==> src/rtl/spi_flash_reader.sv <==
// Sequencer for the SPI byte engine: optional wake (0xAB), then READ + 24-bit address, then
// len dummy bytes whose received values are streamed out on a valid/ready interface.
module spi_flash_reader #(
    parameter int unsigned LEN_W       = 16,
    parameter logic [7:0]  CMD_READ    = 8'h03,
    parameter bit          WAKE_EN     = 1'b1,
    parameter int unsigned WAKE_CYCLES = 64
) (
    input  logic             clk,
    input  logic             reset,
    input  logic             start,
    input  logic [23:0]      addr,
    input  logic [LEN_W-1:0] len,
    output logic             busy,
    output logic             done,
    output logic [7:0]       data,
    output logic             data_valid,
    input  logic             data_ready,
    output logic             spi_load,
    output logic [15:0]      spi_in,
    input  logic [15:0]      spi_out
);

    localparam logic [15:0] SpiDesel = 16'h0100;
    localparam logic [7:0]  CmdWake  = 8'hAB;
    localparam int unsigned CntW     = (WAKE_CYCLES > 1) ? $clog2(WAKE_CYCLES) : 1;

    typedef enum logic [3:0] {
        StInit, StIdle, StWake, StWdesel, StWwait, StCmd,
        StA2, StA1, StA0, StData, StDesel, StDone
    } state_e;

    // Sub-phase of every byte send: load pulse, ignored cycle, wait for SPI idle, hold for consumer
    typedef enum logic [1:0] {PhLoad, PhSkip, PhWait, PhHold} phase_e;

    state_e           state;
    phase_e           phase;
    logic [23:0]      addr_q;
    logic [LEN_W-1:0] remaining;
    logic [CntW-1:0]  wait_cnt;
    logic             spi_busy;
    logic             unused_spi_out;

    assign spi_busy       = spi_out[15];
    assign unused_spi_out = ^spi_out[14:8];

    function automatic state_e hdr_next(input state_e s);
        case (s)
            StCmd:   return StA2;
            StA2:    return StA1;
            StA1:    return StA0;
            default: return StData;
        endcase
    endfunction

    function automatic logic [7:0] hdr_byte(input state_e s, input logic [23:0] a);
        case (s)
            StA2:    return a[23:16];
            StA1:    return a[15:8];
            StA0:    return a[7:0];
            default: return 8'h00;
        endcase
    endfunction

    always_ff @(posedge clk) begin
        if (reset) begin
            state      <= StInit;
            phase      <= PhLoad;
            busy       <= 1'b1;
            done       <= 1'b0;
            data       <= 8'h00;
            data_valid <= 1'b0;
            spi_load   <= 1'b0;
            spi_in     <= 16'h0000;
            addr_q     <= 24'h000000;
            remaining  <= '0;
            wait_cnt   <= '0;
        end else begin
            spi_load <= 1'b0;
            done     <= 1'b0;
            unique case (state)
                // Force CSX high in case reset landed mid-transfer
                StInit: begin
                    spi_load <= 1'b1;
                    spi_in   <= SpiDesel;
                    busy     <= 1'b0;
                    state    <= StIdle;
                end
                StIdle: begin
                    if (start) begin
                        addr_q    <= addr;
                        remaining <= len;
                        busy      <= 1'b1;
                        phase     <= PhLoad;
                        if (len == '0) begin
                            done  <= 1'b1;
                            state <= StDone;
                        end else if (WAKE_EN) begin
                            state    <= StWake;
                            spi_load <= 1'b1;
                            spi_in   <= {8'h00, CmdWake};
                        end else begin
                            state    <= StCmd;
                            spi_load <= 1'b1;
                            spi_in   <= {8'h00, CMD_READ};
                        end
                    end
                end
                StWake, StCmd, StA2, StA1, StA0, StData: begin
                    unique case (phase)
                        PhLoad: phase <= PhSkip;
                        // SPI busy is registered a cycle late, so this cycle's flag is stale
                        PhSkip: phase <= PhWait;
                        PhWait: begin
                            if (!spi_busy) begin
                                if (state == StData) begin
                                    data       <= spi_out[7:0];
                                    data_valid <= 1'b1;
                                    remaining  <= remaining - LEN_W'(1);
                                    phase      <= PhHold;
                                end else if (state == StWake) begin
                                    state    <= StWdesel;
                                    spi_load <= 1'b1;
                                    spi_in   <= SpiDesel;
                                end else begin
                                    state    <= hdr_next(state);
                                    phase    <= PhLoad;
                                    spi_load <= 1'b1;
                                    spi_in   <= {8'h00, hdr_byte(hdr_next(state), addr_q)};
                                end
                            end
                        end
                        PhHold: begin
                            // CSX stays low while stalled; the flash keeps its read pointer
                            if (data_ready) begin
                                data_valid <= 1'b0;
                                spi_load   <= 1'b1;
                                if (remaining == '0) begin
                                    state  <= StDesel;
                                    spi_in <= SpiDesel;
                                end else begin
                                    phase  <= PhLoad;
                                    spi_in <= 16'h0000;
                                end
                            end
                        end
                    endcase
                end
                StWdesel: begin
                    wait_cnt <= CntW'(WAKE_CYCLES - 1);
                    state    <= StWwait;
                end
                StWwait: begin
                    if (wait_cnt == '0) begin
                        state    <= StCmd;
                        phase    <= PhLoad;
                        spi_load <= 1'b1;
                        spi_in   <= {8'h00, CMD_READ};
                    end else begin
                        wait_cnt <= wait_cnt - CntW'(1);
                    end
                end
                StDesel: begin
                    done  <= 1'b1;
                    state <= StDone;
                end
                StDone: begin
                    busy  <= 1'b0;
                    state <= StIdle;
                end
                default: state <= StInit;
            endcase
        end
    end

endmodule
==> config.mk <==
export PLATFORM = ihp-sg13g2
export DESIGN_NAME = spi_flash_reader
export DESIGN_NICKNAME = d
export VERILOG_FILES = /design/src/rtl/spi_flash_reader.sv
export SDC_FILE = /design/constraint.sdc
export NUM_CORES = 1
export LEC_CHECK = 0
export ABC_AREA = 0
export BUFFER_PORTS_ARGS = -buffer_cell sg13g2_buf_4
export CAP_MARGIN = 20
export CELL_PAD_IN_SITES_DETAIL_PLACEMENT = 1
export CELL_PAD_IN_SITES_GLOBAL_PLACEMENT = 2
export CORE_UTILIZATION = 34
export CTS_BUF_LIST = sg13g2_buf_2
export CTS_CLUSTER_SIZE = 4
export DETAILED_ROUTE_END_ITERATION = 6
export GPL_TIMING_DRIVEN = 0
export PLACE_DENSITY = 0.77
export SYNTH_ARGS = -nofsm -noshare
export SYNTH_HDL_FRONTEND = slang
export SYNTH_SLANG_ARGS = --single-unit
==> constraint.sdc <==
create_clock -name clk -period 2 [get_ports clk]
set_clock_uncertainty 0.05 [all_clocks]
set_input_delay 0.2 -clock clk [delete_from_list [all_inputs] [get_ports clk]]
set_output_delay 0.2 -clock clk [all_outputs]
set_load 0.1 [all_outputs]
# After elaboration in Yosys (flattened, before gate mapping)

Cells that the tools add are included.

Add/sub/neg operators: 2
Equality and inequality tests: 34
Mux-type cells: 61
Bitwise operators: 1
Reduce and logical (&&, ||, !) cells: 22

Operators by type and width:

| cell                                                                  | count |
|---|---|
| 16-bit two-way mux                                                    | 10 |
| 16-bit one-hot mux with 2 select lines                                | 2 |
| 16-bit one-hot mux with 4 select lines                                | 1 |
| 4-bit two-way mux                                                     | 14 |
| 16-bit zero test                                                      | 2 |
| 4-bit by 3-bit equality test with 1-bit output, second input constant | 6 |
| 4-bit one-hot mux with 6 select lines                                 | 1 |
| 8-bit one-hot mux with 3 select lines                                 | 1 |
| 4-bit equality test, second input constant                            | 5 |
| 2-bit inequality test, second input constant                          | 10 |
| 9-bit two-way mux                                                     | 2 |
| 16-bit by 1-bit subtractor with 16-bit output, second input constant  | 1 |
| 3-bit inequality test, second input constant                          | 5 |
| 2-bit two-way mux                                                     | 7 |
| 7-bit AND reduction                                                   | 2 |
| 1-bit two-way mux                                                     | 12 |
| 4-bit one-hot mux with 3 select lines                                 | 1 |
| 6-bit one-hot mux with 2 select lines                                 | 1 |
| 5-bit AND reduction                                                   | 2 |
| 4-bit by 2-bit equality test with 1-bit output, second input constant | 2 |
| 1-bit one-hot mux with 2 select lines                                 | 4 |
| 2-bit one-hot mux with 4 select lines                                 | 1 |
| 4-bit one-hot mux with 2 select lines                                 | 1 |
| 8-bit AND reduction                                                   | 1 |
| 20 further kinds                                                      | 26 |

Flip-flop bits (word level): 80
Input bits: 60
Output and inout port bits: 28

# Logic depth before layout (Yosys ltp)

Depth after elaboration: 15
Gate-level depth with buffers: 10

# Worst setup path before layout

No wires, ideal clock.

Path type: flip-flop to flip-flop
Start: register remaining[0]
End: register state[2]
Library setup time: 118 ps
Arrival time: 1250 ps
Required time: 1832 ps
Path slack: 582 ps
Stages on the path, launching flop included: 7
Cells stage by stage: dfrbpq_1 nor4_2 nand2_2 or4_1 a221oi_1 nand2_2 mux2_1

Word-level cells in the longest chain between the ends: 3

Ends and longest elaborated chain:

| item                            | line | text |
|---|---|---|
| from (decl)                     | 39   | `logic [LEN_W-1:0] remaining;` |
| from (signal assigned)          | 92   | `remaining <= len;` |
| from (signal assigned)          | 119  | `remaining <= remaining - LEN_W'(1);` |
| 16-bit zero test                | 138  | `if (remaining == '0) begin` |
| 3-bit inequality test (no line) | -    |  |
| 7-bit AND reduction (no line)   | -    |  |
| to (signal assigned)            | 139  | `state <= StDesel;` |
| to (signal assigned)            | 151  | `state <= StWwait;` |
| to (signal assigned)            | 155  | `state <= StCmd;` |
| to (decl)                       | 36   | `state_e state;` |

No other way between the ends.
A chain may end at the register's enable or synchronous reset.

# Final worst setup path

Start: register remaining[0]
End: register state[1]

The elaborated chain is that of the path after synthesis.

==> summary by stage <==
Power
In this run the power density over the cells is a little over 500 mW/mm2. Registers are responsible for 45.1% of the overall power. Summed over all cells, the static leakage comes to approximately 720 nW. The completed layout was analyzed and its total power is 5.408 mW. The clock network power share is under 10%.

Summed over all nets, the switching power comes to 1.948 mW. In this run switching power makes up between 30% and 40% of total power. The internal power of the cells totals 3.460 mW. Combinational logic is responsible for approximately 45% of the overall power. The largest voltage drop on the vdd net is roughly 14 mV.

Route
Summed over all layers, the routed wires come to between 20 and 25 mm. The count of nets left with antenna violations once routing finished came out at 0. The count of unresolved DRC violations after routing is 0. The initial DRC count is approximately 160. The overall via count from detail_route is about 4300.

The routed via count divided by cell count is 5.587. The first TritonRoute pass finished after 4 iterations. The average routed wire per standard cell is 26.85 um.

Timing
The clock period minus final worst setup slack is 1.840 ns. The final hold violation count came to 0. Setup violations remaining at the end of the flow were counted as 0. Of the available clock period, the critical path in the final layout requires 92.00%. For the pin with the worst max-slew slack, the measured transition is approximately 0.47 ns.

The count of pins over their slew limit is 0. The upper clock frequency limit is 543.5 MHz. The number of max-fanout violations in the final report is 1. After layout, the worst setup slack is around 0.16 ns. Setup repair after global routing left no endpoint under its margin. The worst slew margin relative to its limit is roughly four fifths.

Synth
In the synthesized netlist the dominant register cell turns out to be sg13g2_dfrbpq_1. For this run, the number of Yosys warnings is 1. The fraction of the yosys area taken by sequential cells is a little under half. The synthesized cell area is roughly 0.0078 mm2.

The number of different library cells used by synthesis comes to 34. The post-synthesis instance total is 530. The average size of a mapped cell is ~15 um2. After synthesis the netlist holds a flip-flop and latch count of 73.

Setup path
The setup path with the least slack is of type flop to flop. The critical path endpoint category is a flop. The arrival time at the worst endpoint is ~2.0 ns. The largest fanout on the critical path is 6. STA puts the critical path data required time at about 2.2 ns. The worst setup path is launched from a flop. The flop-to-flop setup slack is between 0.15 and 0.2 ns.

Floorplan
The initial standard-cell utilization of the core is a little over a third. The initialized floorplan defines 39 standard-cell rows. The core area is roughly 0.022 mm2. In this run the horizontal extent of the chip is roughly 190 um. The height of the chip is around 190 um. The I/O pin total is 88.

The die covers 0.03472 mm2. The flow inserted 0 tap cells.

CTS
Clock-pin slew was measured on the worst setup and hold paths at about 0.060 ns. The CTS tree is done. The sink count of the clock tree is between 70 and 80.

The clock passes through at most 2 buffers. The number of CTS-inserted buffers is 17. Clock tree synthesis selected as its root buffer the cell sg13g2_buf_2. The clock latency on the worst-skew pair is about 0.36 ns. The H-tree generated during clock tree synthesis spans 4 levels.

Layout
Of the cells placed in the final design, the portion with a size suffix greater than 1 is approximately 16%. The final net count is approximately 830. Leaving out fill and tap cells, the most frequent cells in the layout are sg13g2_nand2_1, sg13g2_buf_4, sg13g2_dfrbpq_1, sg13g2_tiehi, sg13g2_buf_1. The layout-stage area growth over the synthesis result is 33.88%. The repair_antennas step left the layout with diodes totalling 0. The most common cell after layout, fill and taps aside is sg13g2_nand2_1.

GRT
Global routing finished with a remaining overflow of 0. Entering global routing, the biggest net connects 17 pins. The initial antenna violation count is 0. The first-pass GRT wire length is between 30 and 40 mm.

The via count of the first global-routing pass is about 4600. For this run, the total global-route usage over all layers was measured as 8.274%.

Placement
The number of input and output port buffers inserted is 72. Before CTS, the worst setup slack after placement is -0.2224 ns. The final RePlAce weighted congestion is 0.5125. The HPWL after detailed placement is 16.53 mm.

Hold path
The path class of the tightest hold or removal check is input port to flop.

Run status
The flow ran to the end, but the final reports show violations. The checks that failed: fanout limit.

Run
The number of max-capacitance violations reported is 0.
## routing by layer
metal	GRT usage, %	up-vias	routed length (um)
Metal5	0	-	0
Metal4	0	0	184
Metal3	13.85	48	9533
Metal2	19.81	1983	11010
Metal1	-	2282	-
## repair_timing
item,4_1_cts,5_1_grt
setup buffers,1,2
pin swaps,1,0
endpoints found under the hold margin,34,1
setup endpoints to repair,11,13
hold buffers,34,1
cloned,0,0
gates resized for setup,3,7
## final cells by class
type	count	area, um2
multi-input combinational	389	3663
clock buffer	17	154.2
timing repair buffer	140	1876
fill	1594	11790
buffer	50	450.0
sequential	73	3576
tie	80	580.6
inverter	16	87.09
clock inverter	7	38.10
## final timing paths
kind / depth (start not counted) / start / end
setup / recovery: 6 / remaining[0]$_SDFFE_PP0P_ / state[1]$_SDFFE_PP0P_
hold / removal: 3 / len[0] / remaining[0]$_SDFFE_PP0P_
setup reg to reg: 6 / remaining[0]$_SDFFE_PP0P_ / state[1]$_SDFFE_PP0P_
hold reg to reg: 2 / addr_q[8]$_SDFFE_PP0P_ / addr_q[8]$_SDFFE_PP0P_
## synthesized netlist by cell type (2+ instances only)
library cell | n | area share [%]
sg13g2_nor3_1 | 19 | 2.2
sg13g2_buf_1 | 31 | 2.9
sg13g2_inv_1 | 16 | 1.1
sg13g2_nand2_1 | 97 | 9.0
sg13g2_a21oi_1 | 55 | 6.4
sg13g2_and3_1 | 11 | 1.8
sg13g2_buf_2 | 11 | 1.3
sg13g2_nand3b_1 | 2 | 0.33
sg13g2_or2_1 | 5 | 0.58
sg13g2_nor2_1 | 40 | 3.7
sg13g2_a21o_1 | 9 | 1.5
sg13g2_and2_1 | 13 | 1.5
sg13g2_a221oi_1 | 11 | 2.1
sg13g2_nand4_1 | 4 | 0.56
sg13g2_o21ai_1 | 37 | 4.3
sg13g2_nand3_1 | 14 | 1.6
sg13g2_mux2_1 | 12 | 2.8
sg13g2_and4_1 | 2 | 0.37
sg13g2_nand2b_1 | 9 | 1.0
sg13g2_buf_4 | 7 | 1.3
sg13g2_nor2b_1 | 9 | 1.0
sg13g2_a22oi_1 | 20 | 2.8
sg13g2_nor4_1 | 11 | 1.5
sg13g2_or4_1 | 2 | 0.37
sg13g2_nand2_2 | 2 | 0.28
sg13g2_dfrbpq_1 | 73 | 46
## power by group through the flow
stage / sequential, mW / clock (mW) / combinational [mW]
after global routing: 2.46 / 0.615 / 2.66
final: 2.44 / 0.532 / 2.43
after floorplan: 2.63 / 0 / 1.45
after CTS: 2.44 / 0.559 / 2.39
after detailed placement: 2.49 / 0 / 2.32
after global placement: 2.48 / 0 / 2.19
## critical path: stages (launching register included)
cell	delay (ns)
sg13g2_dfrbpq_1	0.24
sg13g2_nor4_2	0.29
sg13g2_nand2_2	0.17
sg13g2_or4_1	0.29
sg13g2_a221oi_1	0.39
sg13g2_nand2_2	0.14
sg13g2_mux2_1	0.15
## logic make-up after synthesis
| group | count (synthesis) | share of synthesized area, % |
|---|---|---|
| and+or+nand+nor | 244 | 26.91 |
| AOI/OAI and AO/OA | 132 | 17.02 |
| DFF | 73 | 45.93 |
| buffers and inverters | 66 | 6.897 |
| muxes | 13 | 3.052 |
| other | 2 | 0.1864 |
## stage by stage
step	cells	hold slack [ns]	setup TNS, ns	util (%)	instance area (um2)
detailed placement	710	0.2405	-1.150	43.28	9616
CTS	769	0.01324	0	46.71	10380
floorplan	608	0.2277	0	-	8354
global placement	680	0.2378	0	42.30	9399
finish	772	0.03945	0	46.92	10430
global route	772	0.006484	0	46.92	10430
## registers in the layout (all words and copies together) (netlist names)
name / flops
data: 8
spi_load: 1
busy: 1
done: 1
data_valid: 1
remaining: 16
wait_cnt: 6
addr_q: 24
phase: 2
state: 4
spi_in: 9
No activity file was read; power rests on OpenSTA's default activity.
